Note: the PDK is modified. The flow below ran on ASAP7 with modified .lib files, in which the cells' delays, pin capacitances and power were randomly rescaled. The results are therefore not those of the original ASAP7. The other PDK files (.lef, .gds, wire RC) are unchanged.

`config.mk`:
```
export PLATFORM = asap7
export DESIGN_NAME = ram16x8_arbiter
export DESIGN_NICKNAME = d
export VERILOG_FILES = /design/src/rtl/ram16x8_arbiter.sv
export SDC_FILE = /design/constraint.sdc
export NUM_CORES = 1
export LEC_CHECK = 0
export BUFFER_PORTS_ARGS = -buffer_cell BUFx3_ASAP7_75t_R
export CORE_MARGIN = 2
export CORE_UTILIZATION = 47
export CORNER = TC
export DETAILED_ROUTE_END_ITERATION = 10
export PLACE_DENSITY = 0.78
export SYNTH_ARGS = -nofsm -noshare
export SYNTH_HDL_FRONTEND = slang
export SYNTH_SLANG_ARGS = --single-unit
export TC_NLDM_LIB_FILES = /design/modified/asap7sc7p5t_AO_RVT_TT_nldm_211120.lib /design/modified/asap7sc7p5t_INVBUF_RVT_TT_nldm_220122.lib /design/modified/asap7sc7p5t_OA_RVT_TT_nldm_211120.lib /design/modified/asap7sc7p5t_SIMPLE_RVT_TT_nldm_211120.lib /design/modified/asap7sc7p5t_SEQ_RVT_TT_nldm_220123.lib
```
`constraint.sdc`:
```
# times in ps, capacitances in fF
create_clock -name clk_i -period 155 [get_ports clk_i]
set_input_delay 7.75 -clock clk_i [delete_from_list [all_inputs] [get_ports clk_i]]
set_output_delay 7.75 -clock clk_i [all_outputs]
set_load 10 [all_outputs]
```
`src/rtl/ram16x8_arbiter.sv`:
```
// ram16x8_arbiter
//   Shares one single-port synchronous RAM (16x8 by default) between N_REQ
//   requesters. Commands are taken one at a time in round-robin order and
//   turned into the RAM's cs/w_en/op_en strobe protocol. Read data is
//   registered and returned to the issuing requester, held until accepted.
//   An optional sweep after reset writes zero to every word, because the
//   RAM's own reset clears only the word currently addressed.
//
// Ports
//   clk_i        system clock, all logic on the rising edge
//   reset_i      synchronous, active-high reset
//   req_valid_i  per-requester command valid
//   req_we_i     per-requester 1 = write, 0 = read
//   req_addr_i   packed addresses, requester i at [i*ADDR_W +: ADDR_W]
//   req_wdata_i  packed write data, requester i at [i*DATA_W +: DATA_W]
//   req_ready_o  one-hot accept strobe (combinational, IDLE only)
//   rsp_valid_o  one-hot read response valid (registered)
//   rsp_ready_i  per-requester response accept
//   rsp_data_o   shared read data, qualified by any rsp_valid_o bit
//   ram_*_o      registered RAM strobes, address and write data
//   ram_dout_i   RAM registered read data
//   init_done_o  high once the controller accepts requests
//   busy_o       high in every state except IDLE
module ram16x8_arbiter #(
  parameter int N_REQ      = 2,
  parameter int ADDR_W     = 4,
  parameter int DATA_W     = 8,
  parameter bit INIT_CLEAR = 1'b1
) (
  input  logic                    clk_i,
  input  logic                    reset_i,
  input  logic [N_REQ-1:0]        req_valid_i,
  input  logic [N_REQ-1:0]        req_we_i,
  input  logic [N_REQ*ADDR_W-1:0] req_addr_i,
  input  logic [N_REQ*DATA_W-1:0] req_wdata_i,
  output logic [N_REQ-1:0]        req_ready_o,
  output logic [N_REQ-1:0]        rsp_valid_o,
  input  logic [N_REQ-1:0]        rsp_ready_i,
  output logic [DATA_W-1:0]       rsp_data_o,
  output logic                    ram_cs_o,
  output logic                    ram_w_en_o,
  output logic                    ram_op_en_o,
  output logic [ADDR_W-1:0]       ram_addr_o,
  output logic [DATA_W-1:0]       ram_din_o,
  input  logic [DATA_W-1:0]       ram_dout_i,
  output logic                    init_done_o,
  output logic                    busy_o
);

  localparam int GW = (N_REQ > 1) ? $clog2(N_REQ) : 1;

  typedef enum logic [2:0] {
    S_INIT,
    S_IDLE,
    S_CMD,
    S_RD_CAP,
    S_RSP
  } state_t;

  state_t              state_q;
  logic                ram_cs_q;
  logic                ram_w_en_q;
  logic                ram_op_en_q;
  logic [ADDR_W-1:0]   ram_addr_q;
  logic [DATA_W-1:0]   ram_din_q;
  logic [DATA_W-1:0]   rsp_data_q;
  logic [N_REQ-1:0]    rsp_valid_q;
  logic                init_done_q;
  logic [GW-1:0]       last_grant_q;
  logic [GW-1:0]       owner_q;

  logic                grant_valid_d;
  logic [GW-1:0]       grant_idx_d;

  // Unpacked views of the per-requester command fields.
  logic [ADDR_W-1:0]   addr_arr [N_REQ];
  logic [DATA_W-1:0]   wdata_arr [N_REQ];

  for (genvar gi = 0; gi < N_REQ; gi++) begin : g_unpack
    assign addr_arr[gi]  = req_addr_i[gi*ADDR_W +: ADDR_W];
    assign wdata_arr[gi] = req_wdata_i[gi*DATA_W +: DATA_W];
  end

  // Round robin: candidates are visited from farthest to nearest after the
  // last grant, so the nearest valid requester is the one left standing.
  always_comb begin
    int      idx;
    logic [GW-1:0] cand;
    grant_valid_d = 1'b0;
    grant_idx_d   = '0;
    idx           = 0;
    cand          = '0;
    for (int k = N_REQ; k >= 1; k--) begin
      idx = int'(last_grant_q) + k;
      if (idx >= N_REQ) idx = idx - N_REQ;
      cand = GW'(idx);
      if (req_valid_i[cand]) begin
        grant_valid_d = 1'b1;
        grant_idx_d   = cand;
      end
    end
  end

  assign req_ready_o = (state_q == S_IDLE && grant_valid_d) ?
                       (N_REQ'(1) << grant_idx_d) : '0;

  always_ff @(posedge clk_i) begin
    if (reset_i) begin
      state_q      <= INIT_CLEAR ? S_INIT : S_IDLE;
      ram_cs_q     <= 1'b0;
      ram_w_en_q   <= 1'b0;
      ram_op_en_q  <= 1'b0;
      ram_addr_q   <= '0;
      ram_din_q    <= '0;
      rsp_data_q   <= '0;
      rsp_valid_q  <= '0;
      init_done_q  <= 1'b0;
      // Pointing at the last requester makes requester 0 first in line.
      last_grant_q <= GW'(N_REQ - 1);
      owner_q      <= '0;
    end else begin
      case (state_q)
        S_INIT: begin
          // The first INIT cycle only raises the strobes; ram_addr_q then
          // doubles as the sweep counter.
          if (!ram_cs_q) begin
            ram_cs_q    <= 1'b1;
            ram_w_en_q  <= 1'b1;
            ram_op_en_q <= 1'b0;
            ram_addr_q  <= '0;
            ram_din_q   <= '0;
          end else if (ram_addr_q == '1) begin
            ram_cs_q    <= 1'b0;
            ram_w_en_q  <= 1'b0;
            init_done_q <= 1'b1;
            state_q     <= S_IDLE;
          end else begin
            ram_addr_q <= ram_addr_q + 1'b1;
          end
        end
        S_IDLE: begin
          init_done_q <= 1'b1;
          if (grant_valid_d) begin
            ram_cs_q     <= 1'b1;
            ram_w_en_q   <= req_we_i[grant_idx_d];
            ram_op_en_q  <= ~req_we_i[grant_idx_d];
            ram_addr_q   <= addr_arr[grant_idx_d];
            ram_din_q    <= wdata_arr[grant_idx_d];
            owner_q      <= grant_idx_d;
            last_grant_q <= grant_idx_d;
            state_q      <= S_CMD;
          end
        end
        S_CMD: begin
          ram_cs_q    <= 1'b0;
          ram_w_en_q  <= 1'b0;
          ram_op_en_q <= 1'b0;
          state_q     <= ram_w_en_q ? S_IDLE : S_RD_CAP;
        end
        S_RD_CAP: begin
          rsp_data_q  <= ram_dout_i;
          rsp_valid_q <= N_REQ'(1) << owner_q;
          state_q     <= S_RSP;
        end
        S_RSP: begin
          if (rsp_ready_i[owner_q]) begin
            rsp_valid_q <= '0;
            state_q     <= S_IDLE;
          end
        end
        default: state_q <= S_IDLE;
      endcase
    end
  end

  assign rsp_valid_o = rsp_valid_q;
  assign rsp_data_o  = rsp_data_q;
  assign ram_cs_o    = ram_cs_q;
  assign ram_w_en_o  = ram_w_en_q;
  assign ram_op_en_o = ram_op_en_q;
  assign ram_addr_o  = ram_addr_q;
  assign ram_din_o   = ram_din_q;
  assign init_done_o = init_done_q;
  assign busy_o      = (state_q != S_IDLE);

endmodule

```
`asap7_excerpts/config.mk`:
```
# Some lines of asap7/config.mk
# The design's config.mk overrides what is set with ?=.
export DONT_USE_CELLS          = *x1p*_ASAP7* *xp*_ASAP7*
export DONT_USE_CELLS          += SDF* ICG*
export MIN_ROUTING_LAYER       ?= M2
export MIN_CLK_ROUTING_LAYER   ?= M4
export MAX_ROUTING_LAYER       ?= M7
```
`asap7_excerpts/tech.lef`:
```
# Some lines of asap7/lef/asap7_tech_1x_201209.lef
LAYER M1
  TYPE ROUTING ;
  DIRECTION VERTICAL ;
  PITCH 0.036 ;
  WIDTH 0.018 ;
END M1
LAYER M2
  TYPE ROUTING ;
  DIRECTION HORIZONTAL ;
  WIDTH 0.018 ;
  PITCH 0.045 0.036 ;
END M2
LAYER M3
  TYPE ROUTING ;
  DIRECTION VERTICAL ;
  PITCH 0.036 ;
  WIDTH 0.018 ;
END M3
LAYER M4
  TYPE ROUTING ;
  DIRECTION HORIZONTAL ;
  PITCH 0.048 ;
  WIDTH 0.024 ;
END M4
LAYER M5
  TYPE ROUTING ;
  DIRECTION VERTICAL ;
  PITCH 0.048 ;
  WIDTH 0.024 ;
END M5
LAYER M6
  TYPE ROUTING ;
  DIRECTION HORIZONTAL ;
  PITCH 0.064 ;
  WIDTH 0.032 ;
END M6
LAYER M7
  TYPE ROUTING ;
  DIRECTION VERTICAL ;
  PITCH 0.064 ;
  WIDTH 0.032 ;
  TYPE ROUTING ;
  DIRECTION VERTICAL ;
END M7
# Some lines of asap7/lef/asap7sc7p5t_28_R_1x_220121a.lef
SITE asap7sc7p5t
  CLASS CORE ;
  SIZE 0.054 BY 0.270 ;
END asap7sc7p5t
```
`asap7_excerpts/setRC.tcl`:
```
# Some lines of asap7/setRC.tcl
# Resistance in kohm and capacitance in fF, per um of wire. Final timing uses extracted values instead.
set_layer_rc -layer M2 -resistance 4.62311E-02 -capacitance 1.84542E-01
set_layer_rc -layer M3 -resistance 3.63251E-02 -capacitance 1.53955E-01
set_layer_rc -layer M4 -resistance 2.03083E-02 -capacitance 1.89434E-01
set_layer_rc -layer M5 -resistance 1.93005E-02 -capacitance 1.71593E-01
set_layer_rc -layer M6 -resistance 1.18619E-02 -capacitance 1.76146E-01
set_layer_rc -layer M7 -resistance 1.25311E-02 -capacitance 1.47030E-01
set_wire_rc -signal -resistance 3.23151E-02 -capacitance 1.73323E-01
set_wire_rc -clock -resistance 5.13971E-02 -capacitance 1.44549E-01
```
`asap7_excerpts/modified/cells.lib`:
```
/* modified .lib: these are not the original PDK's values */
/* Excerpt of the modified library that the flow read. Cells: for some kinds of gate, the type with
   the most total area after synthesis. Some cells of the worst setup path after layout are
   included. Delay tables are given for some arcs of that path, cut to the rows and columns near its
   slews and loads. The other tables are samples, cut to their first index points. All files have
   the units and conditions of the first. Everything else is left out. */
/* /design/modified/asap7sc7p5t_AO_RVT_TT_nldm_211120.lib (modified) */
library (asap7sc7p5t_AO_RVT_TT_nldm_211120) {
  delay_model : table_lookup;
  capacitive_load_unit (1,ff);
  leakage_power_unit : "1pW";
  time_unit : "1ps";
  voltage_unit : "1V";
  nom_voltage : 0.7;
  lu_table_template (delay_template_7x7_x1) {
    variable_1 : input_net_transition;
    variable_2 : total_output_net_capacitance;
  }
  power_lut_template (power_template_7x7_x1) {
    variable_1 : input_transition_time;
    variable_2 : total_output_net_capacitance;
  }
  cell (AO21x1_ASAP7_75t_R) {
    area : 0.08748;
    leakage_power () {
      value : 89.7864;
    }
    pin (Y) {
      direction : output;
      function : "(A1 * A2) + (B)";
      timing () {
        related_pin : "A1";
        timing_sense : positive_unate;
        timing_type : combinational;
        cell_rise (delay_template_7x7_x1) {
          index_1 ("5, 10");
          index_2 ("0.72, 1.44");
          values ( \
            "9.42396, 11.2736", \
            "10.0502, 11.8989" \
          );
        }
      }
      internal_power () {
        related_pin : "B";
        when : "(!A1 * !A2)";
        rise_power (power_template_7x7_x1) {
          index_1 ("5, 10, 20");
          index_2 ("0.72, 1.44");
          values ( \
            "0.0980398, 0.101972", \
            "0.0940046, 0.0977149", \
            "0.0900509, 0.0931779" \
          );
        }
      }
    }
    pin (A1) {
      direction : input;
      capacitance : 0.600507;
    }
    pin (A2) {
      direction : input;
      capacitance : 0.615622;
    }
    pin (B) {
      direction : input;
      capacitance : 0.616396;
    }
  }
}
/* /design/modified/asap7sc7p5t_INVBUF_RVT_TT_nldm_220122.lib (modified) */
library (asap7sc7p5t_INVBUF_RVT_TT_nldm_211120) {
  lu_table_template (delay_template_7x7_x1) {
    variable_1 : input_net_transition;
    variable_2 : total_output_net_capacitance;
  }
  cell (BUFx2_ASAP7_75t_R) {
    area : 0.0729;
    leakage_power () {
      value : 85.9484;
    }
    pin (Y) {
      direction : output;
      function : "A";
    }
    pin (A) {
      direction : input;
      capacitance : 0.523593;
    }
  }
  cell (BUFx6f_ASAP7_75t_R) {
    area : 0.1458;
    pin (Y) {
      direction : output;
      function : "A";
      timing () {
        related_pin : "A";
        timing_sense : positive_unate;
        timing_type : combinational;
        cell_fall (delay_template_7x7_x1) {
          index_1 ("5, 10");
          index_2 ("2.88, 5.76");
          values ( \
            "12.8432, 14.6645", \
            "14.3255, 16.1483" \
          );
        }
      }
    }
    pin (A) {
      direction : input;
      capacitance : 1.17881;
    }
  }
  cell (INVx1_ASAP7_75t_R) {
    area : 0.04374;
    leakage_power () {
      value : 26.6026;
    }
    pin (Y) {
      direction : output;
      function : "!A";
    }
    pin (A) {
      direction : input;
      capacitance : 0.650924;
    }
  }
  cell (INVx4_ASAP7_75t_R) {
    area : 0.08748;
    pin (Y) {
      direction : output;
      function : "!A";
      timing () {
        related_pin : "A";
        timing_sense : negative_unate;
        timing_type : combinational;
        cell_fall (delay_template_7x7_x1) {
          index_1 ("10, 20, 40");
          index_2 ("2.88, 5.76, 11.52");
          values ( \
            "5.24953, 7.04836, 10.397", \
            "6.87807, 9.27338, 12.9601", \
            "9.0082, 12.3575, 17.3178" \
          );
        }
      }
    }
    pin (A) {
      direction : input;
      capacitance : 2.45327;
    }
  }
}
/* /design/modified/asap7sc7p5t_OA_RVT_TT_nldm_211120.lib (modified) */
library (asap7sc7p5t_OA_RVT_TT_nldm_211120) {
  lu_table_template (delay_template_7x7_x1) {
    variable_1 : input_net_transition;
    variable_2 : total_output_net_capacitance;
  }
  power_lut_template (power_template_7x7_x1) {
    variable_1 : input_transition_time;
    variable_2 : total_output_net_capacitance;
  }
  cell (OA211x2_ASAP7_75t_R) {
    area : 0.11664;
    leakage_power () {
      value : 114.081;
    }
    pin (Y) {
      direction : output;
      function : "(A1 * B * C) + (A2 * B * C)";
      internal_power () {
        related_pin : "C";
        when : "(!A1 * A2 * B)";
        rise_power (power_template_7x7_x1) {
          index_1 ("5, 10, 20");
          index_2 ("1.44, 2.88");
          values ( \
            "0.109471, 0.113066", \
            "0.108324, 0.112001", \
            "0.107507, 0.110902" \
          );
        }
      }
    }
    pin (A1) {
      direction : input;
      capacitance : 0.639401;
    }
    pin (A2) {
      direction : input;
      capacitance : 0.677149;
    }
    pin (B) {
      direction : input;
      capacitance : 0.515894;
    }
    pin (C) {
      direction : input;
      capacitance : 0.529835;
    }
  }
  cell (OA21x2_ASAP7_75t_R) {
    area : 0.10206;
    pin (Y) {
      direction : output;
      function : "(A1 * B) + (A2 * B)";
      timing () {
        related_pin : "A2";
        timing_sense : positive_unate;
        timing_type : combinational;
        cell_rise (delay_template_7x7_x1) {
          index_1 ("5, 10, 20");
          index_2 ("1.44, 2.88");
          values ( \
            "17.2105, 20.2955", \
            "18.4455, 21.5315", \
            "21.0685, 24.1827" \
          );
        }
      }
    }
    pin (A1) {
      direction : input;
      capacitance : 0.726636;
    }
    pin (A2) {
      direction : input;
      capacitance : 0.766207;
    }
    pin (B) {
      direction : input;
      capacitance : 0.750177;
    }
  }
}
/* /design/modified/asap7sc7p5t_SIMPLE_RVT_TT_nldm_211120.lib (modified) */
library (asap7sc7p5t_SIMPLE_RVT_TT_nldm_211120) {
  lu_table_template (delay_template_7x7_x1) {
    variable_1 : input_net_transition;
    variable_2 : total_output_net_capacitance;
  }
  cell (AND2x2_ASAP7_75t_R) {
    area : 0.08748;
    leakage_power () {
      value : 118.331;
    }
    pin (Y) {
      direction : output;
      function : "(A * B)";
    }
    pin (A) {
      direction : input;
      capacitance : 0.512326;
    }
    pin (B) {
      direction : input;
      capacitance : 0.557901;
    }
  }
  cell (AND3x4_ASAP7_75t_R) {
    area : 0.20412;
    pin (Y) {
      direction : output;
      function : "(A * B * C)";
      timing () {
        related_pin : "A";
        timing_sense : positive_unate;
        timing_type : combinational;
        cell_fall (delay_template_7x7_x1) {
          index_1 ("5, 10");
          index_2 ("2.88, 5.76, 11.52");
          values ( \
            "11.515, 13.1976, 15.9779", \
            "12.3163, 13.999, 16.7804" \
          );
        }
      }
    }
    pin (A) {
      direction : input;
      capacitance : 1.05461;
    }
    pin (B) {
      direction : input;
      capacitance : 1.01001;
    }
    pin (C) {
      direction : input;
      capacitance : 1.04388;
    }
  }
  cell (NAND2x1_ASAP7_75t_R) {
    area : 0.08748;
    leakage_power () {
      value : 63.8648;
    }
    pin (Y) {
      direction : output;
      function : "(!A) + (!B)";
      timing () {
        related_pin : "A";
        timing_sense : negative_unate;
        timing_type : combinational;
        cell_rise (delay_template_7x7_x1) {
          index_1 ("5, 10");
          index_2 ("2.88, 5.76, 11.52");
          values ( \
            "14.1509, 22.6325, 39.5005", \
            "15.478, 23.9659, 40.8593" \
          );
        }
      }
    }
    pin (A) {
      direction : input;
      capacitance : 1.49518;
    }
    pin (B) {
      direction : input;
      capacitance : 1.4954;
    }
  }
  cell (NOR2x1_ASAP7_75t_R) {
    area : 0.08748;
    leakage_power () {
      value : 61.5471;
    }
    pin (Y) {
      direction : output;
      function : "(!A * !B)";
      timing () {
        related_pin : "A";
        timing_sense : negative_unate;
        timing_type : combinational;
        cell_rise (delay_template_7x7_x1) {
          index_1 ("5, 10");
          index_2 ("0.72, 1.44");
          values ( \
            "5.31779, 6.92535", \
            "6.17932, 7.79957" \
          );
        }
      }
    }
    pin (A) {
      direction : input;
      capacitance : 1.06144;
    }
    pin (B) {
      direction : input;
      capacitance : 1.07821;
    }
  }
  cell (OR2x2_ASAP7_75t_R) {
    area : 0.08748;
    leakage_power () {
      value : 70.5874;
    }
    pin (Y) {
      direction : output;
      function : "(A) + (B)";
      timing () {
        related_pin : "A";
        timing_sense : positive_unate;
        timing_type : combinational;
        cell_rise (delay_template_7x7_x1) {
          index_1 ("5, 10");
          index_2 ("1.44, 2.88, 5.76");
          values ( \
            "14.3914, 17.0155, 21.7098", \
            "15.7636, 18.4002, 23.0966" \
          );
        }
      }
    }
    pin (A) {
      direction : input;
      capacitance : 0.50165;
    }
    pin (B) {
      direction : input;
      capacitance : 0.515556;
    }
  }
}
/* /design/modified/asap7sc7p5t_SEQ_RVT_TT_nldm_220123.lib (modified) */
library (asap7sc7p5t_SEQ_RVT_TT_nldm_220123) {
  lu_table_template (delay_template_7x7) {
    variable_1 : input_net_transition;
    variable_2 : total_output_net_capacitance;
  }
  power_lut_template (passive_power_template_7x1) {
    variable_1 : input_transition_time;
  }
  cell (DFFHQNx1_ASAP7_75t_R) {
    area : 0.2916;
    leakage_power () {
      value : 158.519;
    }
    pin (QN) {
      direction : output;
      function : "IQN";
      timing () {
        related_pin : "CLK";
        timing_sense : non_unate;
        timing_type : rising_edge;
        cell_rise (delay_template_7x7) {
          index_1 ("20, 40");
          index_2 ("0.72, 1.44, 2.88, 5.76");
          values ( \
            "40.977, 44.832, 51.1024, 61.6149", \
            "45.2436, 49.1004, 55.3753, 65.8843" \
          );
        }
      }
    }
    pin (CLK) {
      direction : input;
      capacitance : 0.588673;
      internal_power () {
        when : "(!D * !QN)";
        fall_power (passive_power_template_7x1) {
          index_1 ("5, 10, 20");
          values ( \
            "0.470546, 0.467732, 0.462895" \
          );
        }
      }
    }
    pin (D) {
      direction : input;
      capacitance : 0.692939;
    }
    ff (IQN,IQNN) {
      clocked_on : "CLK";
      next_state : "!D";
    }
  }
}
```
(results with the modified .lib)
[After elaboration in Yosys (flattened, before gate mapping)]
Index checks and enable logic that the tools add are counted.
Storage, ports and cells
  flip-flop bits (word level): 31
  input bits: 40
  output and inout bits: 29
  logic and storage cells: 104
Operators by class
  add/subtract/negate cells: 5
  magnitude comparators: 7
  equality and inequality tests: 13
  shift operators: 2
  muxes and demuxes: 50
  bitwise gates (word level): 2
  reductions and logical operators: 14
Operators with widths (count)
  $mux W8: 5
  $mux W1: 24
  $mux W4: 6
  $pmux W8 S2: 1
  $pmux W3 S5: 1
  $reduce_and A3 Y1: 5
  $mux W3: 4
  $ne A2 B2 Y1 const B: 5
  $pmux W1 S3: 3
  $lt A1 B2 Y1 const B: 4
  $pmux W4 S2: 1
  $eq A3 B2 Y1 const B: 2
  $mux W2: 3
  $ne A3 B3 Y1 const B: 2
  $reduce_and A2 Y1: 3
  $add A4 B1 Y4 const B: 1
  $eq A4 B4 Y1 const B: 1
  $ge A2 B2 Y1 const B: 2
  $pmux W2 S2: 1
  $reduce_and A4 Y1: 1
  $reduce_bool A2 Y1: 2
  $shl A1 B1 Y2 const A: 2
  $add A1 B2 Y3 const B: 1
  $eq A3 B1 Y1 const B: 1
  11 further kinds: 12

[Longest topological paths before layout]
  word-level depth: 13
  gate-level depth with buffers: 8
  mapped depth without buffers: 6

[Worst setup path before layout]
No wires, ideal clock.
  path kind: register to register
  from: register state_q[0]
  to: register ram_op_en_q, in the netlist ram_op_en_o
  library setup time: 16.0 ps
  arrival time: 168.0 ps
  data required time: 139.0 ps
  setup slack: -29.0 ps
  stages on the path, launching flop included: 9
  buffers on the path: 2
  period minus slack after synthesis: 184.0 ps
  cells stage by stage: DFFHQNx1 > BUFx3 > INVx1 > AND3x1 > BUFx6f > INVx2 > AO21x1 > OR3x1 > AOI21x1
Between the ends
  longest elaborated chain between the ends: 3
  elaborated cells on any way between the ends: 8
  those cells by class: 4 x eq/ne; 1 x mux; 3 x reduce/logical
Ends and longest elaborated chain
  from (decl): RTL line 60  | state_t state_q;
  from (signal assigned): RTL line 109  | state_q <= INIT_CLEAR ? S_INIT : S_IDLE;
  from (signal assigned): RTL line 158  | state_q <= ram_w_en_q ? S_IDLE : S_RD_CAP;
  $eq A3 B1 Y1, or another cell as far along: RTL line 122  | case (state_q)
  $ne A2 B2 Y1 (no source line) / $reduce_bool A3 Y1 (equally long branches)
  $reduce_and A3 Y1 (no source line)
  to (signal assigned): RTL line 146  | ram_op_en_q <= ~req_we_i[grant_idx_d];
  to (decl): RTL line 63  | logic ram_op_en_q;
Parallel ways exist; a longest one is shown, timed or not.
A chain may end at the register's enable or synchronous reset.

[Worst setup path in the final report]
  from: register state_q[0]
  to: register owner_q
Between the ends
  longest elaborated chain between the ends: 2
Ends and longest elaborated chain
  $eq A3 B1 Y1: RTL line 122
  $reduce_and A2 Y1 (no source line)
  to (signal assigned): RTL line 149  | owner_q <= grant_idx_d;
  to (decl): RTL line 70  | logic [GW-1:0] owner_q;
Every way passes these cells.

[Cells and area after synthesis, for the excerpt's cell types]
Cells by type
  DFFHQNx1: count 31, area of all instances 9.040 µm²
  OA211x2: count 21, area of all instances 2.449 µm²
  AO21x1: count 25, area of all instances 2.187 µm²
  NAND2x1: count 23, area of all instances 2.012 µm²
  INVx1: count 33, area of all instances 1.443 µm²
  OR2x2: count 14, area of all instances 1.225 µm²
  NOR2x1: count 8, area of all instances 0.700 µm²
  BUFx2: count 8, area of all instances 0.583 µm²
  AND2x2: count 6, area of all instances 0.525 µm²
  OA21x2: count 5, area of all instances 0.510 µm²
  BUFx6f: count 3, area of all instances 0.437 µm²
  other types (18): count 48, area of all instances 5.365 µm²
  total: count 225, area of all instances 26.477 µm²

[Slew, load and delay along the final worst setup path]
With extracted wires. A load is pins plus wire; the timer also models wire resistance, so a delay can differ from the table's value at that load.
Launch
  path kind: register to register
  clock arrival at the launching flip-flop: 42.0 ps
Arcs
  DFFHQNx1: timing arc CLK to QN, edge in and out rise to rise, input wire delay 0.0 ps, input transition 29.6 ps, load 1.59 fF, arc delay 47.5 ps
  BUFx3: timing arc A to Y, edge in and out rise to rise, input wire delay 0.1 ps, input transition 20.6 ps, load 3.79 fF, arc delay 19.4 ps
  INVx4: timing arc A to Y, edge in and out rise to fall, input wire delay 0.7 ps, input transition 13.2 ps, load 1.80 fF, arc delay 5.0 ps
  AND3x4: timing arc A to Y, edge in and out fall to fall, input wire delay 0.1 ps, input transition 4.6 ps, load 2.59 fF, arc delay 11.2 ps
  BUFx6f: timing arc A to Y, edge in and out fall to fall, input wire delay 0.2 ps, input transition 5.7 ps, load 4.61 fF, arc delay 13.9 ps
  BUFx3: timing arc A to Y, edge in and out fall to fall, input wire delay 0.6 ps, input transition 8.8 ps, load 1.52 fF, arc delay 14.6 ps
  NAND2x1: timing arc A to Y, edge in and out fall to rise, input wire delay 0.1 ps, input transition 6.7 ps, load 7.15 fF, arc delay 26.7 ps
  AND2x2: timing arc B to Y, edge in and out rise to rise, input wire delay 0.4 ps, input transition 53.1 ps, load 0.85 fF, arc delay 14.6 ps
  OA21x2: timing arc A2 to Y, edge in and out rise to rise, input wire delay 0.1 ps, input transition 5.1 ps, load 0.80 fF, arc delay 15.9 ps
End of the path
  arrival time: 213.0 ps
  data required time: 186.4 ps
  setup slack: -26.6 ps

(results with the modified .lib)
==> run_results.csv <==
group,metric,value,unit
outcome,outcome,"finished, violations left",
outcome,violations,"setup timing",
critical_path,ff2ff_setup_slack,-27,ps
pwr,switchingPower,0.000266,W
global_route,grtUsagem3,14.7,%
sta,layout_setup_ws,-26.6,ps
sta,setup_violations,32,
detailed_routing,drtIter0Drc,70,
sta,setup-tns-final,-544,ps
critical_path,required,186,ps
clock_network,cts_sinks,31,
pwr,ir_worst_vdd,5.03,mV
layout,drive_gt1_share,61.9,%
critical_path,startpoint_type,"register",
pwr,p_int,0.000390,W
yosys,async_flop_share,0,%
floorplan,row_count,27,
global_route,grt.total_usage,7.58,%
detailed_routing,drt_first_pass_iters,4,
pwr,p_sw_share,40.6,%
yosys,yosysWarnings,1,
place,port_buffers,68,
place,dpl.hpwl,573,um
sta,fin_skew,4.69,ps
floorplan,dieArea,132,um2
detailed_routing,wl_per_cell,1.96,um
detailed_routing,via_per_inst,6.41,
sta,fin_worst_hold_slack,1.33,ps
detailed_routing,wl,851,um
pwr,combinationalPowerShare,45.3,%
global_route,grt-ovfl-total,0,
clock_network,path_clk_slew,30,ps
layout,fillers,246,
detailed_routing,via_count,2789,
clock_network,cts_root_buffer,"BUFx2",
clock_network,max-clock-path-buffers,2,
layout,nNetsFinal,421,
clock_network,insertion_delay,42,ps
hold_path,hold_path.class,"in2reg",
pwr,clkPwrFrac,21.2,%
sta,fin_crit,182,ps
sta,worst_pin_slew,89.3,ps
yosys,syn-num-nets,265,
global_route,grt_pass1_vias,2609,
sta,slew_headroom,72.1,%
floorplan,die_w,11.5,um
critical_path,cp_max_fo,8,
global_route,grt-busiest-layer,"M2",
yosys,synth-main-ff-cell,"DFFHQNx1",
pwr,p_leak,34.3,nW
yosys,synth_cell_type_count,29,
floorplan,core,54.3,um2
yosys,netlist_area,26.5,um2
pwr,power_frac_seq,33.5,%
sta,timing.fmax,5510,MHz
detailed_routing,ant_nets,0,
global_route,grt_max_degree,18,
global_route,grt_pass1_wl,1.30,mm
floorplan,io_pins,69,
critical_path,worstSetupPathType,"reg2reg",
place,place.gp.congestion,0.531,
flow_run,max_cap_viol_count,0,
global_route,use_m2,16.0,%
yosys,synthesis.instances,225,
detailed_routing,drc,0,
critical_path,crit_arrival,213,ps
clock_network,numCtsBuffers,5,
floorplan,start_util,48.7,%
sta,rsz0062_at_grt,"true",
pwr,power.density,15100,nW/um2
yosys,ys_ff_latch,31,
layout,seq_area,9.04,um2
yosys,ys_seq_area_share,34.1,%
sta,hold_viol,0,
global_route,m4_usage,2.97,%
yosys,syn_area_per_cell,0.118,um2
layout,syn2layout_area_growth,64.0,%
layout,multi_input_area,14.9,um2
clock_network,h-tree-depth,2,
floorplan,die_h,11.5,um
clock_network,cts_tree,"done",
sta,fin_crit_sh,117,%
critical_path,end_kind,"register",
sta,drv_slew,0,
layout,diodes,0,
## worst max-delay path: stages (launching register included)
cell and delay [ps]:
DFFHQNx1 47, BUFx3 19, INVx4 5, AND3x4 11
BUFx6f 14, BUFx3 15, NAND2x1 27, AND2x2 15
OA21x2 16
## state kept, by name, summed over array words and instances (netlist names)
register      flops
ram_din_o         8
rsp_data_o        8
ram_addr_o        4
state_q           3
rsp_valid_o       2
init_done_o       1
last_grant_q      1
owner_q           1
ram_cs_o          1
ram_op_en_o       1
ram_w_en_o        1
## routing by layer
layer  routed length (um)  share of wire (%)  up-vias
M7                      0                  0        -
M6                      0                  0        0
M5                     54                6.3        0
M4                    105                 12       35
M3                    401                 47      216
M2                    289                 34     1471
M1                      -                  -     1067
## power groups by stage
stage                     logic, W  registers (W)  clock network [W]
after floorplan           0.000168       0.000228                  0
after global placement    0.000239       0.000229                  0
after detailed placement  0.000240       0.000229                  0
after CTS                 0.000284       0.000219           0.000139
after global routing      0.000306       0.000220           0.000145
final                     0.000297       0.000219           0.000139
## logic make-up (layout without fill, tap and decap cells)
family | Yosys count | count (layout) | synth area share (%)
AND/OR/NAND/NOR | 74 | 74 | 25.4
flip-flops | 31 | 31 | 34.1
buffers and inverters | 50 | 206 | 11.9
AO/OA/AOI/OAI | 70 | 70 | 28.5
## cells in the mapped netlist (5+ instances only)
library cell / instances / area, um2
OA21x2: 5 / 0.510
NOR2x1: 8 / 0.700
AND2x2: 6 / 0.525
AND3x1: 6 / 0.525
NAND2x1: 23 / 2.01
OR2x2: 14 / 1.22
OA211x2: 21 / 2.45
DFFHQNx1: 31 / 9.04
AO21x1: 25 / 2.19
AND4x1: 5 / 0.510
BUFx2: 8 / 0.583
INVx1: 33 / 1.44
OR3x1: 7 / 0.612
AOI21x1: 10 / 1.17
## repair_timing
item,CTS,global route
cloned,2,0
setup buffers,14,5
endpoints found under the setup margin,31,36
endpoints found under the hold margin,14,1
gates resized for setup,37,12
pin swaps,18,12
hold buffers,31,1
## placed cells by master (no fill, tap or decap), types with 3 or more instances in the layout
master,count
BUFx6f,19
NAND2x2,6
BUFx2,37
OA21x2,5
AND3x1,5
BUFx12f,3
OR3x1,7
AO21x1,24
AND2x2,4
AND4x1,5
AO32x1,3
BUFx3,108
INVx2,3
NOR2x1,8
AOI21x1,10
OA211x2,21
DFFHQNx1,31
INVx1,28
OR2x2,13
NAND2x1,18
## path summary, 6_finish.rpt
check                               endpoint  depth (start not counted)            start
worst max register to register       owner_q                          8       state_q[0]
worst max-delay path                 owner_q                          8       state_q[0]
worst min-delay path            ram_din_o[5]                          5  req_wdata_i[13]
worst min register to register   init_done_o                          1      init_done_o
## final cells by class
type / count / share of cell area (%)
clock inverters: 1 / 0.168
repair inverters: 1 / 0.168
repair buffers: 163 / 35.5
well taps: 54 / 3.63
inverters: 35 / 4.16
flip-flops and latches: 31 / 20.8
multi-input cells: 144 / 34.4
clock buffers: 6 / 1.18
## stage by stage
step           worst slack (ps)  cell area, um2  instances  power (W)  utilization [%]
6_report                  -26.6            43.4        435   0.000656             79.9
5_1_grt                   -29.5            43.4        435   0.000671             79.9
4_1_cts                   -23.5            42.7        431   0.000642             78.6
3_5_place_dp              -10.4            37.0        378   0.000469             68.1
3_3_place_gp              -8.54            37.0        378   0.000467             68.1
2_1_floorplan             -24.1            26.8        225   0.000396                -
Note: power is estimated with default switching activity, not from simulation.
